==> config.mk <==
export PLATFORM = asap7
export DESIGN_NAME = stopwatch_ctrl
export DESIGN_NICKNAME = d
export VERILOG_FILES = /design/src/rtl/stopwatch_ctrl.sv
export SDC_FILE = /design/constraint.sdc
export NUM_CORES = 1
export LEC_CHECK = 0
export ABC_AREA = 1
export BUFFER_PORTS_ARGS = -buffer_cell BUFx3_ASAP7_75t_R
export CAP_MARGIN = 10
export CORE_ASPECT_RATIO = 0.8
export CORE_MARGIN = 1
export CORE_UTILIZATION = 54
export CORNER = BC
export DETAILED_ROUTE_END_ITERATION = 7
export PLACE_DENSITY_LB_ADDON = 0.1
export SLEW_MARGIN = 40
export SYNTH_ARGS = -nofsm -noshare
export SYNTH_HDL_FRONTEND = slang
export SYNTH_SLANG_ARGS = --single-unit
==> constraint.sdc <==
# times in ps, capacitances in fF
create_clock -name clk -period 190 [get_ports clk]
set_clock_uncertainty 20 [all_clocks]
set_input_delay 38 -clock clk [delete_from_list [all_inputs] [get_ports clk]]
set_output_delay 38 -clock clk [all_outputs]
set_load 1 [all_outputs]
==> src/rtl/stopwatch_ctrl.sv <==
// Button front end and control FSM for the three-digit BCD stopwatch: synchronize,
// debounce and edge-detect two buttons, then drive go/clear, lap freeze and display mux.
module stopwatch_ctrl #(
    parameter int unsigned DB_CYCLES = 1000000,
    parameter int unsigned DB_W      = 20
) (
    input  logic       clk,
    input  logic       clr,
    input  logic       btn_ss,
    input  logic       btn_lr,
    input  logic [3:0] d0,
    input  logic [3:0] d1,
    input  logic [3:0] d2,
    output logic       go,
    output logic       sw_clr,
    output logic       lap_act,
    output logic [3:0] disp0,
    output logic [3:0] disp1,
    output logic [3:0] disp2
);

    localparam int unsigned NBTN = 2;
    localparam int unsigned DIG_W = 4;
    localparam logic [DB_W-1:0] DB_LAST = DB_W'(DB_CYCLES - 1);

    typedef enum logic [1:0] {
        IDLE = 2'd0,
        RUN  = 2'd1,
        LAP  = 2'd2,
        STOP = 2'd3
    } state_t;

    // Bit 0 = start/stop, bit 1 = lap/reset.
    logic [NBTN-1:0] raw;
    logic [NBTN-1:0] s1;
    logic [NBTN-1:0] s2;
    logic [NBTN-1:0] stable;
    logic [NBTN-1:0] stable_d;
    logic [NBTN-1:0] press;
    logic [DB_W-1:0] cnt [NBTN];

    logic ss_ev;
    logic lr_ev;

    state_t state_q;
    state_t state_d;
    logic   clr_pulse;
    logic   capture;

    logic [3*DIG_W-1:0] lap_reg;

    assign raw = {btn_lr, btn_ss};

    // Synchronizer, debounce counter and press edge detector for both buttons.
    always_ff @(posedge clk or posedge clr) begin
        if (clr) begin
            s1       <= '0;
            s2       <= '0;
            stable   <= '0;
            stable_d <= '0;
            for (int i = 0; i < NBTN; i++) begin
                cnt[i] <= '0;
            end
        end else begin
            s1       <= raw;
            s2       <= s1;
            stable_d <= stable;
            for (int i = 0; i < NBTN; i++) begin
                if (s2[i] == stable[i]) begin
                    cnt[i] <= '0;
                end else if (cnt[i] == DB_LAST) begin
                    stable[i] <= s2[i];
                    cnt[i]    <= '0;
                end else begin
                    cnt[i] <= cnt[i] + DB_W'(1);
                end
            end
        end
    end

    assign press = stable & ~stable_d;
    assign ss_ev = press[0];
    assign lr_ev = press[1];

    // State register plus outputs decoded from the next state.
    always_ff @(posedge clk or posedge clr) begin
        if (clr) begin
            state_q <= IDLE;
            go      <= 1'b0;
            sw_clr  <= 1'b0;
            lap_act <= 1'b0;
            lap_reg <= '0;
        end else begin
            state_q <= state_d;
            go      <= (state_d == RUN) || (state_d == LAP);
            sw_clr  <= ~clr_pulse;
            lap_act <= (state_d == LAP);
            if (capture) begin
                lap_reg <= {d2, d1, d0};
            end
        end
    end

    // Next state; start/stop takes priority when both events land together.
    always_comb begin
        state_d   = state_q;
        clr_pulse = 1'b0;
        capture   = 1'b0;
        case (state_q)
            IDLE: begin
                if (ss_ev) begin
                    state_d = RUN;
                end else if (lr_ev) begin
                    clr_pulse = 1'b1;
                end
            end
            RUN: begin
                if (ss_ev) begin
                    state_d = STOP;
                end else if (lr_ev) begin
                    state_d = LAP;
                    capture = 1'b1;
                end
            end
            LAP: begin
                if (ss_ev) begin
                    state_d = STOP;
                end else if (lr_ev) begin
                    state_d = RUN;
                end
            end
            STOP: begin
                if (ss_ev) begin
                    state_d = RUN;
                end else if (lr_ev) begin
                    state_d   = IDLE;
                    clr_pulse = 1'b1;
                end
            end
            default: begin
                state_d = IDLE;
            end
        endcase
    end

    assign disp0 = lap_act ? lap_reg[DIG_W-1:0]         : d0;
    assign disp1 = lap_act ? lap_reg[2*DIG_W-1:DIG_W]   : d1;
    assign disp2 = lap_act ? lap_reg[3*DIG_W-1:2*DIG_W] : d2;

endmodule

; ---- Word-level counts from Yosys, hierarchy flattened
; Cells that the tools add are included.
; Widths: inputs -> output; s select.
[classes]
addsub = 2
n_eq_ne = 9
muxes = 19
bitwise_logic = 5
n_reduce_logical = 5
[op_table]
columns = op, n
row1 = $mux 20, 4
row2 = $add 20x1->20 const B, 2
row3 = $eq 20x20->1 const B, 2
row4 = $mux 2, 7
row5 = $mux 4, 3
row6 = $pmux 2 s4, 1
row7 = $eq 2x2->1 const B, 3
row8 = $eq 2x1->1 const B, 2
row9 = $mux 1, 4
row10 = $reduce_and 2->1, 2
row11 = $not 1->1, 3
row12 = $and 2x2->2, 1
row13 = $eq 1x1->1, 2
row14 = $logic_not 2->1, 1
row15 = $not 2->2, 1
row16 = $reduce_or 2->1, 1
row17 = $logic_or 1x1->1, 1
[totals]
regBits = 65
in_bits = 16
out_inout_bits = 15
wordCells = 52

; ---- Longest topological paths before layout
; Gate-level depths: netlist (run 1).
[logic_depth]
word_depth = 7
ltp_mapped = 9

; ---- Least setup slack after synthesis (run 1)
; Ideal clock, no wire load.
[synth_timing]
path_kind = reg2reg
startpoint = reg cnt[0] (netlist name)
endpoint = reg cnt[16] (netlist name)
setup_time_ps = 15.1
arrival_ps = 163.9
required_time_ps = 154.9
setup_slack_ps = -9.0
stages_incl_launch_ff = 7
period_less_slack_ps = 199.0
path_cell_list = DFFASRHQNx1 NOR2x2 NAND2x2 NOR2x1 NAND3x1 XOR2x2 NOR2x2
[synth_between]
elab_chain_len = 3
[synth_rtl]
columns = item, line
row1 = from (decl), 40  ; logic [DB_W-1:0] cnt [NBTN];
row2 = "from (signal, indexed assignment)", 75  ; cnt[i] <= cnt[i] + DB_W'(1);
row3 = $add 20x1->20 or $eq 20x20->1 (tied branches), "75, 71"
row4 = $mux 20 *, 71  ; end else if (cnt[i] == DB_LAST) begin
row5 = $mux 20 *, 69  ; if (s2[i] == stable[i]) begin
; Mark *: on every way between the ends. The rest lies on a longest branch, timed or not.
; A chain may end at the register's enable or synchronous reset.

; ---- Final worst setup path (run 1)
[layout_timing]
startpoint = reg lap_act
endpoint = out disp1[3]
[layout_between]
elab_chain_len = 1
[layout_rtl]
columns = item, line
row1 = from (decl), 16  ; output logic lap_act,
row2 = from (signal assigned), 97  ; lap_act <= (state_d == LAP);
row3 = $mux 4, 147  ; assign disp1 = lap_act ? lap_reg[2*DIG_W-1:DIG_W] : d1;
row4 = to (decl), 18  ; output logic [3:0] disp1,
; Every way passes these cells.

==> impl_results.md, run 1 <==
* Status: finished, violations left
* Violated checks: negative setup slack
* Top cells by area, synth: DFFASRHQNx1 47%, NAND2x1 9.4%, NOR2x1 9.1%
* Hold slack at roughly 3.9 ps
* First-pass GRT wire length at approximately 1.5 mm
* Post-route cell area at 70.2 um2
* Syn-to-layout area delta at 33.0%
* PortBufs at 30
* Hold Path Class: in2async
* Sequential element share of the synthesized area at 0.466
* Startpoint types: flip-flop
* Fin. Hold Viols at 0
* Top-count cell post-synth: DFFASRHQNx1
* First drt pass iteration count at 4
* Final core occ at 0.738
* CP Cell Sequence: BUFx6f > NOR2x1 > AO21x1 > BUFx3
* Critical Path Fanout Max at 15
* Crit path arrival time at about 160 ps
* Placed insts at between 500 and 600
* Post-synth ARST share at 1.00
* Fin crit period at roughly 220 ps
* Critical Path End Type: output pin
* Initial DRC count at 33
* Horiz. Die Dim at around 13 um
* Final setup viols at 14
* Max Root-Sink Buffers at 2
* GPL Wtd Cong at 0.542
* Leakage power at around 38 nW
* WL per Instance at approximately 1.4 um
* Yosys warns at 1
* Synth Instances at 370
* Largest net degree at the start of global routing at 23
* Total Die Area at around 140 um2
* Antenna diode count at 0
* RSZ-0062 raised after global routing: yes
* Fmax at 4.61 GHz
* I/O pin cnt at 31
* Total number of vias at 3676
* Max-cap violations at 0
* Fin crit share at 1.14
* Clk slew on worst S/H paths at 16 ps
* Die height at 10.8 um
* PnR worst setup slack at -26.8 ps
* Share of cells above drive strength 1 at 0.355
* Core area at between 90 and 100 um2
* Pwr per Cell Area at about 12000 mW/mm2
* Distinct cell type count after synthesis at 28
* Synth Flop Type: DFFASRHQNx1
* Data required, critical path at 132 ps
* Commonest cells post-synth: 65 x DFFASRHQNx1, 57 x NAND2x1, 55 x NOR2x1
* Crit path largest cell delay at ~50 ps
* Worst slack at placement at -3.32 ps
* Finished Layout Cells at 633
* Worst-Skew Late Latency at 46 ps
* H-tree Lvls at 3
* Root Buffer: BUFx4
* # clock sinks at between 60 and 70
* Starting Density at 0.555
* Max reg flops at 40
* DP Area at 63.9 um2
* Synthesized area at approximately 53 um2
* ANT nets after route at 0
* Setup TNS Final at -306 ps
* Drc violations at 0
* Nets at 580
* Post-synthesis sequential element count at 65
* Tot GR Track Use at 0.0816
* CP max-delay cell: DFFASRHQNx1
* Post-DP HPWL at around 660 um
* Synth area leader: DFFASRHQNx1
* Syn_area_per_cell at around 0.14 um2
* Max-slew violation count at 0
* VDD IR max at just under 6 mV
* Row count at 32
* Grt ovf at 0
* Worst Path Class, Setup: reg2out
* Vias per cell at approximately 5.8
* CTS tree: done
* Slew HR at 0.839
* Vias in the first global route at ~3600
* Routed Wire Length at between 800 and 900 um
* Tot Pwr at 0.809 mW
* Post-synth top area share at 0.466
* Worst Max-Slew Pin Slew at 51.6 ps
* TritonCTS buffer count at 9
==> cell usage in the layout, fill, tap and decap left out, types with 11 or more instances in the layout <==
cell type    Yosys  routed
NOR2x1          55      54
NAND2x1         57      50
TIEHIx1          1      65
BUFx2            5      36
AO21x1          17      17
BUFx3            0      85
NAND2x2          4      11
AOI21x1         17      17
OAI21x1         12      12
AND3x1          22      21
INVx1           50      48
DFFASRHQNx1     65      65
OA21x2          16      16
==> worst paths after layout <==
path                         start  slack [ps]  endpoint  cells after the start
max                        lap_act         -27  disp1[3]                      4
min                            clr           4        go                      4
max reg2reg                cnt[20]          -1   cnt[33]                      7
min reg2reg                  s1[1]          10     s2[1]                      1
max in group asynchronous      clr          96   cnt[35]                      5
min in group clk            btn_ss           6     s1[0]                      4
==> layout make-up <==
class | instances | area [um2]
timing repair buffer | 127 | 11.2
tie | 65 | 2.84
clock buffer | 15 | 1.78
tap | 64 | 1.87
multi-input combinational | 244 | 25.5
clock inverter | 1 | 0.0729
sequential | 65 | 24.6
fill | 504 | 24.9
inverter | 52 | 2.35
==> what timing repair did <==
| action | CTS | global route |
|---|---|---|
| cloned | 0 | 1 |
| endpoints found under the hold margin | 26 | 0 |
| gates resized for setup | 6 | 8 |
| hold buffers | 32 | 0 |
| pin swaps | 7 | 16 |
| setup buffers | 8 | 6 |
| setup endpoints to repair | 25 | 43 |
==> logic make-up after synthesis <==
logic type,after synthesis,share of synthesized area
buf+inv,60,0.0607
flops,65,0.466
xor+xnor,8,0.0243
other cells,1,0.000828
compound gates,62,0.123
simple gates,174,0.325
==> power by group <==
group	internal (mW)	leakage [nW]	total, mW	switching [mW]
sequential	0.299	6.61	0.304	0.00457
clock	0.229	1.47	0.409	0.180
combinational	0.0457	30.2	0.0964	0.0506
==> layer usage <==
layer	global-route usage	vias to the layer above	wire, um	part of all wire
M1	-	1481	-	-
M2	0.197	2001	349	0.39
M3	0.160	163	449	0.51
M4	0.0263	31	70	0.079
M5	0.0186	0	19	0.021
M6	0	0	0	0
M7	0	-	0	0
==> worst max-delay path, delay by kind of cell (launching register included) <==
kind,cells,cell delay (ps)
flops,1,50
buf+inv,2,35
compound gates,1,18
simple gates,1,9
Power figures use the tool's default switching activity.
==> run 2: changes to the inputs <==
Settings changed: CTS_BUF_LIST from default to BUFx16f_ASAP7_75t_R, MAX_ROUTING_LAYER from default to M5.
==> run 2 against run 1 <==
The run still ends with negative setup slack unresolved. Cell area about the same. Sequential power about the same. Largest power group unchanged. Critical path depth unchanged. Register-to-register slack about the same. Combinational power decreased by 6.2%. Total power increased by 32%. Non-clock buffer count decreased by 17.
==> impl_results.md, run 2 (same netlist as run 1, synthesis figures left out) <==
* WL per Instance at 1.41 um (was 1.40 um)
* Violated checks: negative setup slack (unchanged)
* Post-DP HPWL at 659 um (was 656 um)
* Grt ovf at 0 (unchanged)
* First-pass GRT wire length at 1.50 mm (was 1.55 mm)
* Pwr per Cell Area at 15200 mW/mm2 (was 11500 mW/mm2)
* Syn-to-layout area delta at 33.1% (was 33.0%)
* Worst Path Class, Setup: reg2out (unchanged)
* Critical Path End Type: output pin (unchanged)
* Drc violations at 0 (unchanged)
* Core area at 95.2 um2 (unchanged)
* Worst Max-Slew Pin Slew at 53.8 ps (was 51.6 ps)
* Startpoint types: flip-flop (unchanged)
* Final setup viols at 16 (was 14)
* Routed Wire Length at 867 um (was 888 um)
* # clock sinks at 65 (unchanged)
* Initial DRC count at 49 (was 33)
* Placed insts at 570 (unchanged)
* Vias in the first global route at 3504 (was 3583)
* Hold Path Class: in2async (unchanged)
* PnR worst setup slack at -14.0 ps (was -26.8 ps)
* Leakage power at 38.9 nW (was 38.3 nW)
* CTS tree: done (unchanged)
* PortBufs at 30 (unchanged)
* Fin crit period at 204 ps (was 217 ps)
* Total Die Area at 142 um2 (unchanged)
* M4 Usage GRT at 0.0260 (was 0.0263)
* Crit path largest cell delay at 47 ps (was 50 ps)
* Total number of vias at 3554 (was 3676)
* Starting Density at 0.555 (unchanged)
* Worst-Skew Late Latency at 37 ps (was 46 ps)
* Tot Pwr at 1.07 mW (was 0.809 mW)
* Largest net degree at the start of global routing at 23 (unchanged)
* Fmax at 4.90 GHz (was 4.61 GHz)
* H-tree Lvls at 3 (unchanged)
* CP Cell Sequence: BUFx6f > NOR2x1 > AO21x1 > BUFx3 (unchanged)
* Die height at 10.8 um (unchanged)
* Max reg flops at 40 (unchanged)
* Data required, critical path at 132 ps (about the same)
* Tot GR Track Use at 0.103 (was 0.0816)
* Finished Layout Cells at 614 (was 633)
* Slew HR at 0.832 (was 0.839)
* I/O pin cnt at 31 (unchanged)
* Max-slew violation count at 0 (unchanged)
* TritonCTS buffer count at 9 (unchanged)
* First drt pass iteration count at 4 (unchanged)
* Most common cell after layout, fill and taps aside: BUFx3 (unchanged)
* CP max-delay cell: DFFASRHQNx1 (unchanged)
* Nets at 563 (was 580)
* Max Root-Sink Buffers at 2 (unchanged)
* Crit path arrival time at 146 ps (was 159 ps)
* Clk slew on worst S/H paths at 8 ps (was 16 ps)
* Antenna diode count at 0 (unchanged)
* Fin crit share at 1.07 (was 1.14)
* Fin. Hold Viols at 0 (unchanged)
* Horiz. Die Dim at 13.1 um (unchanged)
* GPL Wtd Cong at 0.594 (was 0.542)
* Worst Path Buf+Inv at 2 (unchanged)
* Status: finished, violations left (unchanged)
* Layout filler cell count at 503 (was 504)
* Vias per cell at 5.79 (was 5.81)
* Commonest cells after routing, fill and taps aside: 83 x BUFx3, 65 x DFFASRHQNx1, 65 x TIEHIx1 (was 85 x BUFx3, 65 x DFFASRHQNx1, 65 x TIEHIx1)
* RSZ-0062 raised after global routing: yes (unchanged)
* ANT nets after route at 0 (unchanged)
* Top Usage Layer GRT: M2 (unchanged)
* CP delay by family, top: flip-flops (unchanged)
* M3 usage at 0.156 (was 0.160)
* VDD IR max at 9.38 mV (was 5.87 mV)
* Critical Path Fanout Max at 15 (unchanged)
* Max-cap violations at 0 (unchanged)
* Row count at 32 (unchanged)
* Share of cells above drive strength 1 at 0.329 (was 0.355)
* Root Buffer: BUFx16f (was BUFx4)
* Grt M2 use at 0.185 (was 0.197)
-- run 2: timing repair --
| action | 4_1_cts | 5_1_grt |
|---|---|---|
| hold buffers | 17 | 0 |
| hold endpoints to repair | 26 | 0 |
| resized for setup | 5 | 8 |
| endpoints found under the setup margin | 22 | 42 |
| setup buffers | 6 | 6 |
| gates cloned | 0 | 1 |
| pin swaps | 7 | 7 |
-- run 2: worst paths after layout --
check	start	to	slack, ps	cells past startpoint
worst max-delay path	lap_act	disp0[3]	-14	4
worst min-delay path	clr	go	2	3
worst max register to register	cnt[21]	cnt[26]	-2	7
worst min register to register	s1[1]	s2[1]	10	1
max in group asynchronous	clr	cnt[35]	97	4
min in group clk	btn_ss	s1[0]	3	3
-- run 2: worst register-to-register path, stage by stage (launching register included) --
cell and delay (ps):
DFFASRHQNx1 48, NOR2x2 16, BUFx6f 16, AND3x4 17
AND2x4 14, AOI21x1 12, BUFx3 18, OA21x2 16
-- run 2: routing by layer --
layer  vias up  wire [um]
M2        1969        351
M5           0         19
M6           0          0
M1        1445          -
M3         111        441
M4          29         54
M7           -          0
-- run 2: power breakdown --
group | switching, mW | leakage [nW] | internal, mW | total [mW]
Combinational | 0.0490 | 29.2 | 0.0414 | 0.0904
Sequential | 0.00454 | 6.61 | 0.302 | 0.307
Clock | 0.232 | 3.15 | 0.439 | 0.671
Total | 0.285 | 38.9 | 0.783 | 1.07
-- run 2: metrics by stage --
stage	hold slack (ps)	setup TNS, ps	area (um2)	setup WS, ps	utilization
3_5_place_dp	11.3	-9.16	63.9	-2.23	0.672
5_1_grt	1.28	-259	70.3	-19.3	0.739
2_1_floorplan	8.03	-49.0	55.8	-5.88	-
4_1_cts	2.03	-149	69.3	-14.3	0.728
6_report	2.42	-150	70.3	-14.0	0.739
3_3_place_gp	11.1	-0.332	63.9	-0.288	0.672
-- run 2: layout make-up --
type | instances | area (um2) | area share
multi-input combinational | 244 | 25.5 | 0.363
sequential | 65 | 24.6 | 0.350
timing repair buffer | 110 | 9.89 | 0.141
clock buffer | 9 | 2.89 | 0.0411
tie | 65 | 2.84 | 0.0404
inverter | 52 | 2.36 | 0.0336
tap | 64 | 1.87 | 0.0265
clock inverter | 5 | 0.335 | 0.00477
==> run 3: changes to the inputs <==
Settings changed: SKIP_CTS_REPAIR_TIMING from default to 1.
==> run 3 against run 2 <==
The run still ends with negative setup slack unresolved. Maximum frequency decreased by 0.38%. Sequential power about the same. Hold slack got worse by 0.73 ps. Die area unchanged. Largest power group unchanged.
==> impl_results.md, run 3 (same netlist as run 1, synthesis figures left out) <==
* Status: finished, violations left (unchanged)
* Violated checks: negative setup slack (unchanged)
* Pwr per Cell Area at 15200 mW/mm2 (about the same)
* Syn-to-layout area delta at 32.7% (was 33.1%)
* Routed Wire Length at 866 um (was 867 um)
* Vias per cell at 5.78 (was 5.79)
* RSZ-0062 raised after global routing: yes (unchanged)
* Top Usage Layer GRT: M2 (unchanged)
* Worst-Skew Late Latency at 37 ps (about the same)
* Hold Path Class: in2async (unchanged)
* Crit path arrival time at 147 ps (was 146 ps)
* M4 Usage GRT at 0.0260 (unchanged)
* Row count at 32 (unchanged)
* Most common cell after layout, fill and taps aside: BUFx3 (unchanged)
* Antenna diode count at 0 (unchanged)
* Grt ovf at 0 (unchanged)
* Startpoint types: flip-flop (unchanged)
* M3 usage at 0.150 (was 0.156)
* CTS tree: done (unchanged)
* Critical Path End Type: output pin (unchanged)
* Tot GR Track Use at 0.101 (was 0.103)
* Core area at 95.2 um2 (unchanged)
* Clk slew on worst S/H paths at 8 ps (about the same)
* Initial DRC count at 53 (was 49)
* Drc violations at 0 (unchanged)
* Reg2reg setup slack at -0.5 ps (was -2 ps)
* Horiz. Die Dim at 13.1 um (unchanged)
* R2r worst-path depth at 7 (unchanged)
* I/O pin cnt at 31 (unchanged)
* WL per Instance at 1.41 um (about the same)
* Worst setup path start: lap_act (unchanged)
* PortBufs at 30 (unchanged)
* Starting Density at 0.555 (unchanged)
* Grt M2 use at 0.186 (was 0.185)
* Slew HR at 0.832 (about the same)
* Post-DP HPWL at 659 um (unchanged)
* Max-cap violations at 0 (unchanged)
* Worst Path Class, Setup: reg2out (unchanged)
* First-pass GRT wire length at 1.47 mm (was 1.50 mm)
* Max-slew violation count at 0 (unchanged)
* H-tree Lvls at 3 (unchanged)
* Root Buffer: BUFx16f (unchanged)
* Fmax at 4.88 GHz (was 4.90 GHz)
* Total number of vias at 3549 (was 3554)
* Die height at 10.8 um (unchanged)
* Reg2reg start: cnt[25] (was cnt[21])
* First drt pass iteration count at 4 (unchanged)
* Fin crit share at 1.08 (was 1.07)
* VDD IR max at 9.39 mV (was 9.38 mV)
* Max Root-Sink Buffers at 2 (unchanged)
* GPL Wtd Cong at 0.594 (unchanged)
* PnR worst setup slack at -14.7 ps (was -14.0 ps)
* Worst slack at placement at -2.23 ps (unchanged)
* TritonCTS buffer count at 9 (unchanged)
* Largest net degree at the start of global routing at 23 (unchanged)
* # clock sinks at 65 (unchanged)
* Total Die Area at 142 um2 (unchanged)
* Data required, critical path at 132 ps (about the same)
* Fin. Hold Viols at 0 (unchanged)
* Vias in the first global route at 3369 (was 3504)
* Fin crit period at 205 ps (was 204 ps)
* Share of cells above drive strength 1 at 0.325 (was 0.329)
* Leakage power at 38.7 nW (was 38.9 nW)
* Final setup viols at 13 (was 16)
* Nets at 563 (unchanged)
* Commonest cells after routing, fill and taps aside: 84 x BUFx3, 65 x DFFASRHQNx1, 65 x TIEHIx1 (was 83 x BUFx3, 65 x DFFASRHQNx1, 65 x TIEHIx1)
* ANT nets after route at 0 (unchanged)
* Critical Path Fanout Max at 10 (was 15)
* Max reg flops at 40 (unchanged)
* Setup TNS Final at -154 ps (was -150 ps)
* Worst Max-Slew Pin Slew at 53.7 ps (was 53.8 ps)
[run 3: cell types whose count changed in the layout (fill, tap and decap cells not counted)]
cell / previous run / this run
INVx2: 7 / 6
AND3x1: 20 / 21
BUFx3: 83 / 84
INVx1: 47 / 48
BUFx4f: 0 / 1
AND3x4: 1 / 0
BUFx6f: 9 / 7
[run 3: final timing paths]
path,to
setup / recovery,disp0[1]
hold / removal,go
setup reg to reg,cnt[33]
hold reg to reg,s2[1]
max in group asynchronous,cnt[35]
min in group clk,s1[0]
[run 3: worst max-delay path, stage by stage (launching register included)]
cell and delay [ps]:
DFFASRHQNx1 46, BUFx4f 22, NOR2x1 11, AO21x1 17, BUFx3 13
[run 3: area by class of cell]
type	instances	area (um2)
tie	65	2.84
fill	496	25.1
multi-input combinational	244	25.4
clock buffer	9	2.89
sequential	65	24.6
clock inverter	5	0.335
tap	64	1.87
inverter	52	2.35
timing repair buffer	110	9.80
[run 3: routing by layer]
metal  share of wire  wire, um
M7                 0         0
M6                 0         0
M5             0.023        20
M4             0.069        60
M3              0.51       442
M2              0.40       344
[run 3: where the power goes]
part	leakage (nW)	total [mW]	switching (mW)	internal, mW
clock	3.15	0.671	0.232	0.439
sequential	6.61	0.307	0.00465	0.302
combinational	28.9	0.0873	0.0481	0.0392
total	38.7	1.07	0.285	0.780
[run 3: stage by stage]
stage	area [um2]	hold WS, ps	power, mW	instances	util
global placement	63.9	11.1	0.388	570	0.672
detailed placement	63.9	11.3	0.388	570	0.672
floorplan	55.8	8.03	0.358	434	-
CTS	67.1	-21.7	1.06	584	0.705
global route	70.1	1.28	1.09	614	0.736
finish	70.1	1.70	1.07	614	0.736
